### src/rtl/loop_block.sv
// Discrete-time PI loop filter: an edge-detected enable captures a residual,
// updates a clamped integrator, then scales and saturates P+I onto a held output.
module loop_block #(
    parameter logic signed [15:0] KP        = 16'sd1,
    parameter logic signed [15:0] KI        = 16'sd1,
    parameter int                 SHIFT     = 0,
    parameter int                 ACC_WIDTH = 32
) (
    input  logic               clk,
    input  logic               reset,
    input  logic               en,
    input  logic signed [15:0] res,
    output logic signed [15:0] out
);

    localparam logic signed [ACC_WIDTH-1:0] ACC_MAX = {1'b0, {(ACC_WIDTH-1){1'b1}}};
    localparam logic signed [ACC_WIDTH-1:0] ACC_MIN = {1'b1, {(ACC_WIDTH-1){1'b0}}};

    logic                        r_enQ;
    logic signed [15:0]          r_resQ;
    logic                        r_s1;
    logic                        r_s2;
    logic signed [31:0]          r_p;
    logic signed [ACC_WIDTH-1:0] r_acc;
    logic signed [15:0]          r_out;

    logic                        w_event;
    logic signed [31:0]          w_pProd;
    logic signed [31:0]          w_kiProd;
    logic signed [ACC_WIDTH:0]   w_accExt;
    logic signed [ACC_WIDTH-1:0] w_accNext;
    logic signed [ACC_WIDTH+1:0] w_sum;
    logic signed [ACC_WIDTH+1:0] w_shifted;
    logic        [ACC_WIDTH+1:15] w_hi;
    logic signed [15:0]          w_outNext;

    assign w_event  = en & ~r_enQ;
    assign w_pProd  = 32'(KP) * 32'(r_resQ);
    assign w_kiProd = 32'(KI) * 32'(r_resQ);

    // One guard bit is enough to detect integrator overflow before clamping.
    assign w_accExt = {r_acc[ACC_WIDTH-1], r_acc}
                    + {{(ACC_WIDTH-31){w_kiProd[31]}}, w_kiProd};

    always_comb begin
        w_accNext = w_accExt[ACC_WIDTH-1:0];
        if (w_accExt[ACC_WIDTH] != w_accExt[ACC_WIDTH-1]) begin
            w_accNext = w_accExt[ACC_WIDTH] ? ACC_MIN : ACC_MAX;
        end
    end

    assign w_sum     = {{(ACC_WIDTH-30){r_p[31]}}, r_p}
                     + {{2{r_acc[ACC_WIDTH-1]}}, r_acc};
    assign w_shifted = w_sum >>> SHIFT;
    assign w_hi      = w_shifted[ACC_WIDTH+1:15];

    always_comb begin
        w_outNext = w_shifted[15:0];
        if (!((&w_hi) || !(|w_hi))) begin
            w_outNext = w_shifted[ACC_WIDTH+1] ? 16'sh8000 : 16'sh7FFF;
        end
    end

    always_ff @(posedge clk or negedge reset) begin
        if (!reset) begin
            r_enQ  <= 1'b0;
            r_resQ <= '0;
            r_s1   <= 1'b0;
            r_s2   <= 1'b0;
            r_p    <= '0;
            r_acc  <= '0;
            r_out  <= '0;
        end else begin
            r_enQ <= en;
            r_s1  <= w_event;
            r_s2  <= r_s1;
            if (w_event) begin
                r_resQ <= res;
            end
            if (r_s1) begin
                r_p   <= w_pProd;
                r_acc <= w_accNext;
            end
            if (r_s2) begin
                r_out <= w_outNext;
            end
        end
    end

    assign out = r_out;

endmodule

### config.mk
export PLATFORM = ihp-sg13g2
export DESIGN_NAME = loop_block
export DESIGN_NICKNAME = d
export VERILOG_FILES = /design/src/rtl/loop_block.sv
export SDC_FILE = /design/constraint.sdc
export NUM_CORES = 1
export LEC_CHECK = 0
export ABC_AREA = 1
export BUFFER_PORTS_ARGS = -buffer_cell sg13g2_buf_2
export CAP_MARGIN = 20
export CORE_MARGIN = 20
export CORE_UTILIZATION = 45
export CTS_CLUSTER_DIAMETER = 80
export DETAILED_ROUTE_END_ITERATION = 16
export SYNTH_ARGS = -nofsm -noshare
export SYNTH_HDL_FRONTEND = slang
export SYNTH_SLANG_ARGS = --single-unit
### constraint.sdc
create_clock -name clk -period 3 [get_ports clk]
set_clock_uncertainty 0.15 [all_clocks]
set_input_delay 0.15 -clock clk [delete_from_list [all_inputs] [get_ports clk]]
set_output_delay 0.15 -clock clk [all_outputs]
set_load 0.05 [all_outputs]
### ihp-sg13g2_excerpts/config.mk
# From ihp-sg13g2/config.mk (excerpt)
# A value set with ?= is a default, which the design's own settings replace.
export DONT_USE_CELLS += \
sg13g2_lgcp_1 \
sg13g2_sighold \
sg13g2_slgcp_1 \
sg13g2_dfrbp_2
export IO_PLACER_V ?= Metal2
export IO_PLACER_H ?= Metal3
export MIN_ROUTING_LAYER    ?= Metal2
export MAX_ROUTING_LAYER    ?= Metal5
### ihp-sg13g2_excerpts/tech.lef
# From ihp-sg13g2/lef/sg13g2_tech.lef (excerpt)
LAYER Metal2
  TYPE ROUTING ;
  DIRECTION VERTICAL ;
  PITCH 0.48 ;
  WIDTH 0.20 ;
END Metal2
LAYER Metal3
  TYPE ROUTING ;
  DIRECTION HORIZONTAL ;
  PITCH 0.42 ;
  WIDTH 0.20 ;
END Metal3
LAYER Metal4
  TYPE ROUTING ;
  DIRECTION VERTICAL ;
  PITCH 0.48 ;
  WIDTH 0.20 ;
END Metal4
LAYER Metal5
  TYPE ROUTING ;
  DIRECTION HORIZONTAL ;
  PITCH 0.42 ;
  WIDTH 0.20 ;
END Metal5
# From ihp-sg13g2/lef/sg13g2_stdcell.lef (excerpt)
SITE CoreSite
  CLASS CORE ;
  SIZE 0.48 BY 3.78 ;
END CoreSite
### ihp-sg13g2_excerpts/setRC.tcl
# From ihp-sg13g2/setRC.tcl (excerpt)
# kohm/um and pF/um, for estimates until the routed wires are extracted.
set_layer_rc -layer Metal2 -resistance 2.53519E-03 -capacitance 1.69121E-04
set_layer_rc -layer Metal3 -resistance 1.54329E-03 -capacitance 1.82832E-04
set_layer_rc -layer Metal4 -resistance 6.31424E-04 -capacitance 1.66454E-04
set_layer_rc -layer Metal5 -resistance 6.84051E-04 -capacitance 8.57431E-05
set_wire_rc -signal -resistance 2.07259E-03 -capacitance 1.73072E-04
set_wire_rc -clock -resistance 2.48603E-03 -capacitance 1.44812E-04
### ihp-sg13g2_excerpts/cells.lib
/* Excerpt of the cell library that the flow read, with its values unchanged. It holds, for a
   selection of cell families, the type with the most instances after synthesis of the first run. It
   also covers part of the worst setup path after layout of the first run. Some of that path's arcs
   have their delay table, with only the index points near the path's slews and loads. Everything
   else is left out. */
/* ihp-sg13g2/lib/sg13g2_stdcell_typ_1p20V_25C.lib */
library (sg13g2_stdcell_typ_1p20V_25C) {
  delay_model : table_lookup;
  capacitive_load_unit (1,pf);
  leakage_power_unit : "1pW";
  time_unit : "1ns";
  voltage_unit : "1V";
  nom_temperature : 25;
  nom_voltage : 1.2;
  operating_conditions (sg13g2_stdcell_typ_1p20V_25C) {
    process : 1;
    temperature : 25;
    voltage : 1.2;
  }
  lu_table_template (TIMING_DELAY_7x7ds1) {
    variable_1 : input_net_transition;
    variable_2 : total_output_net_capacitance;
  }
  cell (sg13g2_a21oi_2) {
    area : 14.5152;
    pin (Y) {
      direction : "output";
      function : "!((A1*A2)+B1)";
      timing () {
        related_pin : "A2";
        timing_sense : negative_unate;
        timing_type : combinational;
        cell_fall (TIMING_DELAY_7x7ds1) {
          index_1 ("0.0966, 0.174");
          index_2 ("0.001, 0.0468");
          values ( \
            "0.0687005, 0.175312", \
            "0.0866366, 0.20758" \
          );
        }
      }
    }
    pin (A1) {
      direction : "input";
      capacitance : 0.00581304;
    }
    pin (A2) {
      direction : "input";
      capacitance : 0.00608028;
    }
    pin (B1) {
      direction : "input";
      capacitance : 0.00564011;
    }
  }
  cell (sg13g2_buf_1) {
    area : 7.2576;
    pin (X) {
      direction : "output";
      function : "A";
      timing () {
        related_pin : "A";
        timing_sense : positive_unate;
        timing_type : combinational;
        cell_rise (TIMING_DELAY_7x7ds1) {
          index_1 ("0.0186, 0.0966");
          index_2 ("0.001, 0.0234");
          values ( \
            "0.0497009, 0.115315", \
            "0.0829743, 0.149228" \
          );
        }
      }
    }
    pin (A) {
      direction : "input";
      capacitance : 0.00226339;
    }
  }
  cell (sg13g2_dfrbpq_2) {
    area : 50.8032;
    pin (Q) {
      direction : "output";
      function : "IQ";
      timing () {
        related_pin : "CLK";
        timing_sense : non_unate;
        timing_type : rising_edge;
        cell_fall (TIMING_DELAY_7x7ds1) {
          index_1 ("0.0186, 0.0966, 0.174");
          index_2 ("0.001, 0.0468");
          values ( \
            "0.166796, 0.229169", \
            "0.204373, 0.266674", \
            "0.229688, 0.291984" \
          );
        }
      }
    }
    pin (CLK) {
      direction : "input";
      capacitance : 0.00277906;
    }
    pin (D) {
      direction : "input";
      capacitance : 0.00142328;
    }
    pin (RESET_B) {
      direction : "input";
      capacitance : 0.00513072;
    }
    ff (IQ,IQN) {
      clear : "RESET_B'";
      clocked_on : "CLK";
      next_state : "D";
    }
  }
  cell (sg13g2_inv_1) {
    area : 5.4432;
    cell_leakage_power : 63.0032;
    pin (Y) {
      direction : "output";
      function : "!(A)";
    }
    pin (A) {
      direction : "input";
      capacitance : 0.00286745;
    }
  }
  cell (sg13g2_nand2_1) {
    area : 7.2576;
    cell_leakage_power : 81.2456;
    pin (Y) {
      direction : "output";
      function : "!(A*B)";
    }
    pin (A) {
      direction : "input";
      capacitance : 0.00288593;
    }
    pin (B) {
      direction : "input";
      capacitance : 0.00297812;
    }
  }
  cell (sg13g2_nor2_1) {
    area : 7.2576;
    cell_leakage_power : 82.9235;
    pin (Y) {
      direction : "output";
      function : "!(A+B)";
    }
    pin (A) {
      direction : "input";
      capacitance : 0.00304068;
    }
    pin (B) {
      direction : "input";
      capacitance : 0.00291906;
    }
  }
  cell (sg13g2_nor2_2) {
    area : 10.8864;
    pin (Y) {
      direction : "output";
      function : "!(A+B)";
      timing () {
        related_pin : "B";
        timing_sense : negative_unate;
        timing_type : combinational;
        cell_rise (TIMING_DELAY_7x7ds1) {
          index_1 ("0.0186, 0.0966");
          index_2 ("0.001, 0.0234");
          values ( \
            "0.0310609, 0.0993172", \
            "0.0515849, 0.133242" \
          );
        }
      }
    }
    pin (A) {
      direction : "input";
      capacitance : 0.00580332;
    }
    pin (B) {
      direction : "input";
      capacitance : 0.00560432;
    }
  }
  cell (sg13g2_o21ai_1) {
    area : 9.072;
    pin (Y) {
      direction : "output";
      function : "!((A1+A2)*B1)";
      timing () {
        related_pin : "A1";
        timing_sense : negative_unate;
        timing_type : combinational;
        cell_fall (TIMING_DELAY_7x7ds1) {
          index_1 ("0.0186, 0.0966");
          index_2 ("0.001, 0.0234");
          values ( \
            "0.0463427, 0.141384", \
            "0.0732122, 0.176555" \
          );
        }
      }
    }
    pin (A1) {
      direction : "input";
      capacitance : 0.00337155;
    }
    pin (A2) {
      direction : "input";
      capacitance : 0.0033406;
    }
    pin (B1) {
      direction : "input";
      capacitance : 0.00320963;
    }
  }
}
# ---- Word-level counts from Yosys, hierarchy flattened
# Cells that the tools add are included.
dict set report word_totals {
  out_inout_bits 16
  word_cells 20
  register_bits 83
  in_bits 19
}
dict set report classes {
  n_addsub 2
  n_mux 4
  n_eq_ne 1
  n_reduce_logical 4
  n_bitwise 2
}
# cell count
set ops {}
lappend ops {{32-bit two-way mux} 2}
lappend ops {{16-bit by 32-bit adder with 33-bit output} 1}
lappend ops {{32-bit by 16-bit adder with 33-bit output} 1}
lappend ops {{16-bit two-way mux} 2}
lappend ops {{19-bit AND reduction} 1}
lappend ops {{19-bit OR reduction} 1}
lappend ops {{1-bit bitwise AND} 1}
lappend ops {{1-bit logical NOT} 1}
lappend ops {{1-bit logical OR} 1}
lappend ops {{1-bit != test} 1}
lappend ops {{1-bit inverter} 1}

# ---- Longest topological paths before layout
# Gate-level depths: netlist of the first run.
dict set report logic_depth {
  word_depth 5
  mapped_depth 35
  mapped_depth_nobuf 33
}

# ---- Least setup slack after synthesis of the first run
# Ideal clock, no wire load.
dict set report synth_timing {
  kind {register to register}
  startpoint {register r_acc[0]}
  endpoint {register r_out[10] (netlist: out[10])}
  path_stages_with_launch 35
  path_buffers 3
  setup_ps 118
  synth_period_minus_slack_ps 2559
  required_ps 2732
  setup_slack_ps 441
  arrival_ps 2291
  cell_sequence {dfrbpq_1 > buf_8 > nand2_2 > o21ai_1 > nand2_2 > nand3_1 > nand3_1 > nand2_2 > nand3_1 > nand2_2 > nand3_1 > nand2_2 > nand3_1 > nand2_2 > nand2_2 > nand2_2 > nand3_1 > nand2_2 > nand2_2 > nand2_2 > nand2_2 > nand2_2 > nand2_2 > nand2_2 > nand2_2 > nand2_2 > nand2_2 > nor2b_2 > nand2_2 > nand3_1 > buf_8 > buf_16 > nand2_2 > nand2_2 > nand2_2}
}
dict set report synth_between {
  elab_chain_cells 5
  elab_cells_between_ends 7
  cone_classes {1 x add/sub; 2 x mux; 4 x reduce/logical}
}
# item line
set synth_rtl {}
lappend synth_rtl {{start: declaration} 24} ;# logic signed [ACC_WIDTH-1:0] r_acc;
lappend synth_rtl {{start signal: assignment} 82} ;# r_acc <= w_accNext;
lappend synth_rtl {{16-bit by 32-bit adder with 33-bit output *} 53} ;# + {{2{r_acc[ACC_WIDTH-1]}}, r_acc};
lappend synth_rtl {{19-bit OR reduction} 59} ;# if (!((&w_hi) || !(|w_hi))) begin
lappend synth_rtl {{1-bit logical NOT} 59}
lappend synth_rtl {{1-bit logical OR} 59}
lappend synth_rtl {{16-bit two-way mux *} 59}
lappend synth_rtl {{end signal: assignment} 85} ;# r_out <= w_outNext;
lappend synth_rtl {{end: declaration} 25} ;# logic signed [15:0] r_out;
# Every way passes the cells marked *; elsewhere a longest branch is shown, timed or not.
# A chain may end at the register's enable or synchronous reset.

# ---- Final worst setup path of the first run
dict set report layout_timing {
  startpoint {register r_acc[1]}
  endpoint {register r_acc[8]}
}
dict set report layout_between {
  elab_chain_cells 3
  elab_cells_between_ends 4
  cone_classes {1 x add/sub; 1 x eq/ne; 2 x mux}
}
# item line
set layout_rtl {}
lappend layout_rtl {{32-bit by 16-bit adder with 33-bit output *} 43} ;# + {{(ACC_WIDTH-31){w_kiProd[31]}}, w_kiProd};
lappend layout_rtl {{32-bit two-way mux or 1-bit != test (tied branches)} {48, 47}}
lappend layout_rtl {{32-bit two-way mux *} 47} ;# if (w_accExt[ACC_WIDTH] != w_accExt[ACC_WIDTH-1]) begin
# Marks and branches as above.

# ---- Use of the excerpt's cells after synthesis of the first run
# cell_type count area_um2
set synth_cell_usage {}
lappend synth_cell_usage {nand2_1 200 1451.5}
lappend synth_cell_usage {inv_1 114 620.5}
lappend synth_cell_usage {nor2_1 107 776.6}
lappend synth_cell_usage {o21ai_1 29 263.1}
lappend synth_cell_usage {buf_1 22 159.7}
lappend synth_cell_usage {nor2_2 6 65.3}
lappend synth_cell_usage {a21oi_2 2 29.0}
lappend synth_cell_usage {{other types (21)} 484 8781.7}
lappend synth_cell_usage {{all cells} 964 12147.4}

# ---- Worst setup path after layout of the first run, arc by arc
# Loads are pin plus wire capacitance. Wire resistance can move a delay away from a plain table lookup.
dict set report layout_launch {
  kind {register to register}
  launch_clk_at_ns 0.3028
}
# cell_type arc edges wire_delay_in_ns in_slew_ns load_cap_pF cell_delay_ns
set layout_arcs {}
lappend layout_arcs {dfrbpq_2 {CLK -> Q} {rise -> fall} 0.0000 0.0297 0.0249 0.2045}
lappend layout_arcs {nor2_2 {B -> Y} {fall -> rise} 0.0002 0.0506 0.0075 0.0610}
lappend layout_arcs {o21ai_1 {A1 -> Y} {rise -> fall} 0.0001 0.0526 0.0166 0.1265}
lappend layout_arcs {o21ai_1 {A1 -> Y} {fall -> rise} 0.0004 0.1134 0.0137 0.1918}
lappend layout_arcs {a21oi_2 {A2 -> Y} {rise -> fall} 0.0002 0.1684 0.0140 0.1194}
lappend layout_arcs {o21ai_1 {A1 -> Y} {fall -> rise} 0.0002 0.0730 0.0106 0.1554}
lappend layout_arcs {a21oi_2 {A2 -> Y} {rise -> fall} 0.0001 0.1374 0.0121 0.1058}
lappend layout_arcs {nand2_2 {A -> Y} {fall -> rise} 0.0002 0.0645 0.0033 0.0354}
lappend layout_arcs {nand3_1 {A -> Y} {rise -> fall} 0.0000 0.0288 0.0181 0.1524}
lappend layout_arcs {nand2_2 {A -> Y} {fall -> rise} 0.0003 0.1681 0.0088 0.0666}
lappend layout_arcs {buf_1 {A -> X} {rise -> rise} 0.0001 0.0530 0.0040 0.0732}
lappend layout_arcs {buf_1 {A -> X} {rise -> rise} 0.0000 0.0272 0.0037 0.0613}
lappend layout_arcs {{[7 not listed]} -- -- -- -- -- --}
lappend layout_arcs {buf_1 {A -> X} {rise -> rise} 0.0001 0.0383 0.0079 0.0784}
lappend layout_arcs {buf_1 {A -> X} {rise -> rise} 0.0001 0.0415 0.0114 0.0898}
lappend layout_arcs {buf_1 {A -> X} {rise -> rise} 0.0002 0.0549 0.0056 0.0787}
lappend layout_arcs {buf_1 {A -> X} {rise -> rise} 0.0001 0.0331 0.0059 0.0703}
lappend layout_arcs {buf_1 {A -> X} {rise -> rise} 0.0001 0.0336 0.0031 0.0624}
lappend layout_arcs {buf_1 {A -> X} {rise -> rise} 0.0000 0.0233 0.0044 0.0615}
lappend layout_arcs {buf_1 {A -> X} {rise -> rise} 0.0000 0.0274 0.0050 0.0652}
lappend layout_arcs {buf_1 {A -> X} {rise -> rise} 0.0001 0.0300 0.0034 0.0616}
lappend layout_arcs {buf_1 {A -> X} {rise -> rise} 0.0000 0.0242 0.0065 0.0682}
lappend layout_arcs {xnor2_1 {B -> Y} {rise -> rise} 0.0001 0.0355 0.0049 0.0867}
lappend layout_arcs {nand2_1 {A -> Y} {rise -> fall} 0.0000 0.0761 0.0068 0.0749}
lappend layout_arcs {a21oi_2 {A2 -> Y} {fall -> rise} 0.0001 0.0580 0.0037 0.0730}
dict set report layout_path_end {
  arrival_ns 3.0181
  required_ns 3.0323
  setup_slack_ns 0.0142
}

==> results of run 1 <==
==> path summary, 6_finish.rpt <==
path	startpoint	endpoint	slack, ps	cells past startpoint
max	r_acc[1]$_DFFE_PN0P_	r_acc[8]$_DFFE_PN0P_	10	30
max reg2reg	r_acc[1]$_DFFE_PN0P_	r_acc[8]$_DFFE_PN0P_	10	30
min in group asynchronous	reset	r_s1$_DFF_PN0_	320	2
min	out[2]$_DFFE_PN0P_	out[2]$_DFFE_PN0P_	140	2
min reg2reg	out[2]$_DFFE_PN0P_	out[2]$_DFFE_PN0P_	140	2
max in group asynchronous	reset	r_acc[27]$_DFFE_PN0P_	1540	5
==> metrics by stage <==
stage | utilization, % | hold slack (ps) | power (mW) | area [µm²]
6_report | 54.8 | 141 | 6.90 | 14200
3_5_place_dp | 47.7 | 100 | 5.30 | 12400
3_3_place_gp | 47.7 | 98.9 | 5.28 | 12400
5_1_grt | 54.8 | 138 | 7.40 | 14200
4_1_cts | 52.0 | 143 | 6.54 | 13500
2_1_floorplan | - | 32.2 | 4.76 | 12100
==> repair_timing <==
action	CTS	global route
setup endpoints to repair	0	47
setup buffers	0	48
hold buffers	18	0
hold endpoints to repair	20	0
resized for setup	0	77
==> cell families after synthesis <==
group | count (synthesis) | synth area share (%)
AND/OR/NAND/NOR | 499 | 34.5
flip-flops | 83 | 33.5
multiplexers | 18 | 2.69
XOR/XNOR | 87 | 10.4
AO/OA/AOI/OAI | 125 | 9.47
buffers and inverters | 152 | 9.51
==> sequential cells by signal, indices dropped and copies added (netlist names) <==
name / count
r_acc: 32
out: 16
r_p: 16
r_resQ: 16
r_enQ: 1
r_s1: 1
r_s2: 1
==> layout by cell type (no fill, tap or decap), types with 3 or more instances in the layout <==
| cell | n |
|---|---|
| sg13g2_nand2_2 | 133 |
| sg13g2_nand2b_2 | 3 |
| sg13g2_o21ai_1 | 29 |
| sg13g2_nand4_1 | 4 |
| sg13g2_and2_1 | 17 |
| sg13g2_nor2_2 | 7 |
| sg13g2_nor2_1 | 106 |
| sg13g2_mux2_1 | 18 |
| sg13g2_inv_1 | 127 |
| sg13g2_xor2_1 | 46 |
| sg13g2_dfrbpq_1 | 78 |
| sg13g2_dlygate4sd3_1 | 18 |
| sg13g2_buf_2 | 41 |
| sg13g2_buf_8 | 13 |
| sg13g2_nor2b_1 | 18 |
| sg13g2_xnor2_1 | 41 |
| sg13g2_buf_1 | 81 |
| sg13g2_nor3_1 | 3 |
| sg13g2_a21oi_1 | 79 |
| sg13g2_nand2_1 | 164 |
| sg13g2_dfrbpq_2 | 5 |
| sg13g2_nand2b_1 | 13 |
| sg13g2_buf_16 | 17 |
| sg13g2_a21oi_2 | 16 |
| sg13g2_nand3_1 | 28 |
==> power breakdown <==
group          switching (mW)  internal (mW)
Clock                   0.382          0.811
Combinational            2.01           1.45
Sequential              0.255           1.99
==> metal layers <==
| metal | share of wire, % | GRT usage, % | vias to the layer above | wire, µm |
|---|---|---|---|---|
| Metal2 | 53 | 15.8 | 2599 | 11500 |
| Metal4 | 1.5 | 0 | 0 | 322 |
| Metal5 | 0 | 0 | - | 0 |
| Metal1 | - | - | 3321 | - |
| Metal3 | 46 | 12.1 | 72 | 10000 |
==> cell type report <==
cell class / instances / share of cell area [%]
clock buffer: 17 / 5.26
sequential: 83 / 28.6
inverter: 114 / 4.36
multi-input combinational: 729 / 50.1
timing repair buffer: 154 / 11.2
clock inverter: 13 / 0.497
==> tightest hold or removal path, delay by kind of cell (launching register included) <==
family           cells  cell delay (ps)
AND/OR/NAND/NOR      2               80
flip-flops           1              170
==> out/metrics.yaml, run 1 <==
average_cell_area_after_synthesis_um2: 12.6
max_stage_delay_ps: 200
tritoncts.num_buffers: 17
leakagePower_nw: 811
die_h_um: 204
final_critical_path_setup_slack_ps: 14.2
critical_path_peak_fanout: 5
timing.final.setup_violations: 0
max-cap-violations: 0
synth.top_cells.by_count: "sg13g2_nand2_1 (200), sg13g2_inv_1 (114), sg13g2_nor2_1 (107), sg13g2_nand2_2 (97), sg13g2_a21oi_1 (93)"
drt_iter0_drc: 216
synthDominantCellAreaShare_pct: 33.5
synthesis.area_um2: 12100
synth_nets: 983
finish.net_count: 1118
worstPathRequired_ps: 3030
fillCellCount: 1552
vias: 5992
cts_max_path_buffers: 2
design.core.area_um2: 26000
footprint_of_the_multi_input_gates_um2: 7140
total_count_of_hold_check_failures_in_the_final_report: 0
final_cell_count_no_fill: 1110
timing_max_transition_violations_final: 0
path_delay_family: "buffers and inverters"
row_count: 42
n_antenna_cell: 0
netlist-cell-type-count: 28
maxSlewHeadroom_pct: 85.4
failed_checks: "max-fanout violations"
netlist_top_cells_area: "sg13g2_dfrbpq_1 (33%), sg13g2_nand2_1 (12%), sg13g2_nand2_2 (8.7%)"
final_min_period_over_clock_period_pct: 99.5
power_density_over_the_cells_nw_per_um2: 484
worstSetupEndpointType: "flop"
yosysSeqAreaShare_pct: 33.5
detail-route-antenna-nets: 0
fin_tns_setup_ps: 0
boundaryPins: 35
place_ws_ps: 58.4
clock.fmax_mhz: 335
detailed_place_hpwl_um: 16400
synth_area_leader_cell: "sg13g2_dfrbpq_1"
numPlacedInstances: 1015
clock_tree_from_tritoncts: "built"
detail_route.wl_per_cell_um: 19.7
timing.hold.worst.class: "reg2reg"
globalRouteTotalUtil_pct: 6.90
netlist_instances: 964
timing.critical_path.mode_cell: "sg13g2_buf_1"
die_w_um: 204
routed_wirelength_um: 21900
drt_drc_violations_left: 0
worst-endpoint-arrival_ps: 3020
synthMostInstantiatedCell: "sg13g2_nand2_1"
buffers_plus_inverters_on_the_worst_setup_path: 18
crit_type: "reg2reg"
gr-total-overflow: 0
number_of_global_route_vias_before_repair: 6084
grt_antenna_before_repair: 0
drive_gt1_share_pct: 21.4
cts-htree-levels: 4
tritoncts_num_sinks: 83
gpl.final_weighted_congestion: 0.475
cts-root-buf: "sg13g2_buf_8"
critical_path.slowest_cell: "sg13g2_dfrbpq_2"
grt_max_degree: 17
area.growth.synth_to_final_pct: 17.3
clk_latency_ps: 300
final.min_clock_period_ps: 2990
drv_fanout: 1
clk_pin_slew_worst_paths_ps: 30
unrepaired_setup_endpoints_after_global_routing: "yes"
drt-pass1-iter-count: 4
initial_standard_cell_utilization_of_the_core_pct: 46.7
final-seq-area_um2: 4080
worst-slew-pin-transition_ps: 365
synthFlopType: "sg13g2_dfrbpq_1"
run_status: "finished, violations left"
irDropWorstVdd_mv: 11.9
ys.warnings.count: 1
number_of_well_taps: 0
dr_vias_cell: 5.40
grt_first_pass_wirelength_um: 34500
die_area_um2: 41700
number_of_port_buffers: 34
setup.worst_path.start_class: "flop"
yosys_register_bits: 83
(Power assumes the default switching activity.)
==> run 2, diff against run 1 <==
Settings changed: CORE_ASPECT_RATIO set to 0.9.
==> run 2 against run 1 <==
  * Sequential power barely moved
  * Final area is essentially flat
  * Via count decreased by 2.0%
  * Sequential share of layout area barely moved
  * Register-to-register slack gained 150 ps
  * Global-route usage down 0.26 points
  * Utilization down 0.26 points
  * The run still ends with max-fanout violations unresolved
  * Highest routed layer unchanged
  * Combinational power about the same
  * Setup slack improved by 150 ps
==> out/metrics.yaml, run 2 (synthesized netlist as in run 1, its figures left out) <==
run_status: "finished, violations left"
failed_checks: "max-fanout violations"
place_ws_ps: 30.4  # -28.0 ps
fillCellCount: 1524  # -1.8%
area.growth.synth_to_final_pct: 17.4  # about the same
boundaryPins: 35  # unchanged
final_critical_path_setup_slack_ps: 163  # +149 ps
die_w_um: 213  # +4.3%
crit_type: "reg2reg"
fin_util_pct: 54.6  # -0.26 points
max-cap-violations: 0  # unchanged
worst-slew-pin-transition_ps: 324  # -40.7 ps
clk_latency_ps: 300  # about the same
cts-htree-levels: 4  # unchanged
maxSlewHeadroom_pct: 87.1  # +1.6 points
cts-root-buf: "sg13g2_buf_8"
detail-route-antenna-nets: 0  # unchanged
irDropWorstVdd_mv: 8.68  # -27%
timing.hold.worst.class: "reg2reg"
gr-total-overflow: 0  # unchanged
cell_internal_pwr_mw: 4.28  # +0.73%
sw_power_mw: 2.59  # -1.9%
detailed_place_hpwl_um: 16300  # -0.88%
drt-pass1-iter-count: 4  # unchanged
grt_antenna_before_repair: 0  # unchanged
worstPathRequired_ps: 3020  # about the same
leakagePower_nw: 827  # +2.0%
power_frac_clock_pct: 17.2  # about the same
max_stage_delay_ps: 200  # about the same
number_of_well_taps: 0  # unchanged
gpl.final_weighted_congestion: 0.472  # -0.67%
drt_drc_violations_left: 0  # unchanged
drive_gt1_share_pct: 21.4  # +0.051 points
final-seq-area_um2: 4070  # about the same
drv_fanout: 1  # unchanged
dr_vias_cell: 5.35  # -0.90%
critical_path.slowest_cell: "sg13g2_dfrbpq_2"
whs_ps: 141  # +0.753 ps
tritoncts.num_buffers: 17  # unchanged
routed_wirelength_um: 21000  # -4.0%
vias: 5874  # -2.0%
number_of_port_buffers: 34  # unchanged
tritoncts_num_sinks: 83  # unchanged
largest_register: "r_acc"
largest_register_ff_count: 32  # unchanged
globalRouteTotalUtil_pct: 6.64  # -0.26 points
setup.worst_path.start_class: "flop"
timing.final.setup_violations: 0  # unchanged
footprint_of_the_multi_input_gates_um2: 7130  # -0.15%
final.min_clock_period_ps: 2840  # -149 ps
fin_tns_setup_ps: 0  # unchanged
final_common_cell: "sg13g2_nand2_1"
final_min_period_over_clock_period_pct: 94.6  # -5.0 points
grt_max_degree: 17  # unchanged
timing.critical_path.mode_cell: "sg13g2_nand2_2"
sequential_share_of_power_pct: 32.5  # about the same
design.core.area_um2: 26100  # +0.54%
die_h_um: 196  # -4.1%
power_frac_comb_pct: 50.4  # +0.2 points
clock_tree_from_tritoncts: "built"
layout.cells.most_common_list: "sg13g2_nand2_1 (167), sg13g2_nand2_2 (130), sg13g2_inv_1 (127)"
die_area_um2: 41800  # about the same
detail_route.wl_per_cell_um: 19.1  # -3.0%
total_power_mw: 6.88  # -0.29%
worstSetupEndpointType: "flop"
power_density_over_the_cells_nw_per_um2: 482  # -0.37%
timing_max_transition_violations_final: 0  # unchanged
number_of_global_route_vias_before_repair: 5890  # -3.2%
n_antenna_cell: 0  # unchanged
initial_standard_cell_utilization_of_the_core_pct: 46.5  # -0.25 points
finish.net_count: 1106  # -1.1%
unrepaired_setup_endpoints_after_global_routing: "yes"
switching_fraction_pct: 37.7  # -0.63 points
total_count_of_hold_check_failures_in_the_final_report: 0  # unchanged
worst-endpoint-arrival_ps: 2860  # -160 ps
grt_first_pass_wirelength_um: 33100  # -4.1%
row_count: 40  # -4.8%
clock.fmax_mhz: 352  # +5.2%
critical_path_peak_fanout: 3  # -2
clk_pin_slew_worst_paths_ps: 30  # about the same
cts_max_path_buffers: 2  # unchanged
drt_iter0_drc: 205  # -5.1%
-- run 2: path summary, 6_finish.rpt --
path | startpoint | endpoint | slack, ps | cells after the start
max in group asynchronous | reset | r_resQ[9]$_DFFE_PN0P_ | 1620 | 5
setup reg to reg | r_acc[0]$_DFFE_PN0P_ | r_acc[30]$_DFFE_PN0P_ | 160 | 29
hold / removal | out[1]$_DFFE_PN0P_ | out[1]$_DFFE_PN0P_ | 140 | 2
setup / recovery | r_acc[0]$_DFFE_PN0P_ | r_acc[30]$_DFFE_PN0P_ | 160 | 29
min in group asynchronous | reset | out[2]$_DFFE_PN0P_ | 290 | 2
hold reg to reg | out[1]$_DFFE_PN0P_ | out[1]$_DFFE_PN0P_ | 140 | 2
-- run 2: what timing repair did --
action,in CTS,in global routing
resized for setup,1,77
setup endpoints to repair,1,47
hold buffers,18,0
pin swaps,0,32
endpoints found under the hold margin,20,0
setup buffers,0,25
-- run 2: metal layers --
metal | track usage, % | part of all wire [%] | up-vias | routed length, µm
Metal1 | - | - | 3300 | -
Metal2 | 14.6 | 51 | 2515 | 10600
Metal3 | 12.1 | 48 | 59 | 10100
Metal4 | 0 | 1.2 | 0 | 262
Metal5 | 0 | 0 | - | 0
-- run 2: power by group through the flow --
stage,clock network (mW),registers (mW),logic [mW]
after floorplan,0,2.27,2.49
after global placement,0,2.24,3.06
after detailed placement,0,2.25,3.08
after CTS,1.21,2.23,3.13
after global routing,1.25,2.28,3.85
final,1.18,2.23,3.46
-- run 2: critical path, delay by kind of cell, from the launching register on --
kind	cells	cell delay, ps
AND/OR/NAND/NOR	19	1190
AO/OA/AOI/OAI	7	870
buffers and inverters	3	300
flip-flops	1	200
-- run 2: cell type report --
class,count,share of cell area [%]
multi-input cells,729,50.0
flip-flops and latches,83,28.6
repair buffers,142,11.4
clock buffers,17,5.26
inverters,114,4.35
clock inverters,13,0.496
-- run 2: through the flow --
step                      cell area (µm²)  cells
after global routing                14300   1098
after floorplan                     12100    964
after detailed placement            12500   1025
final                               14300   1098
after global placement              12500   1025
after CTS                           13600   1073
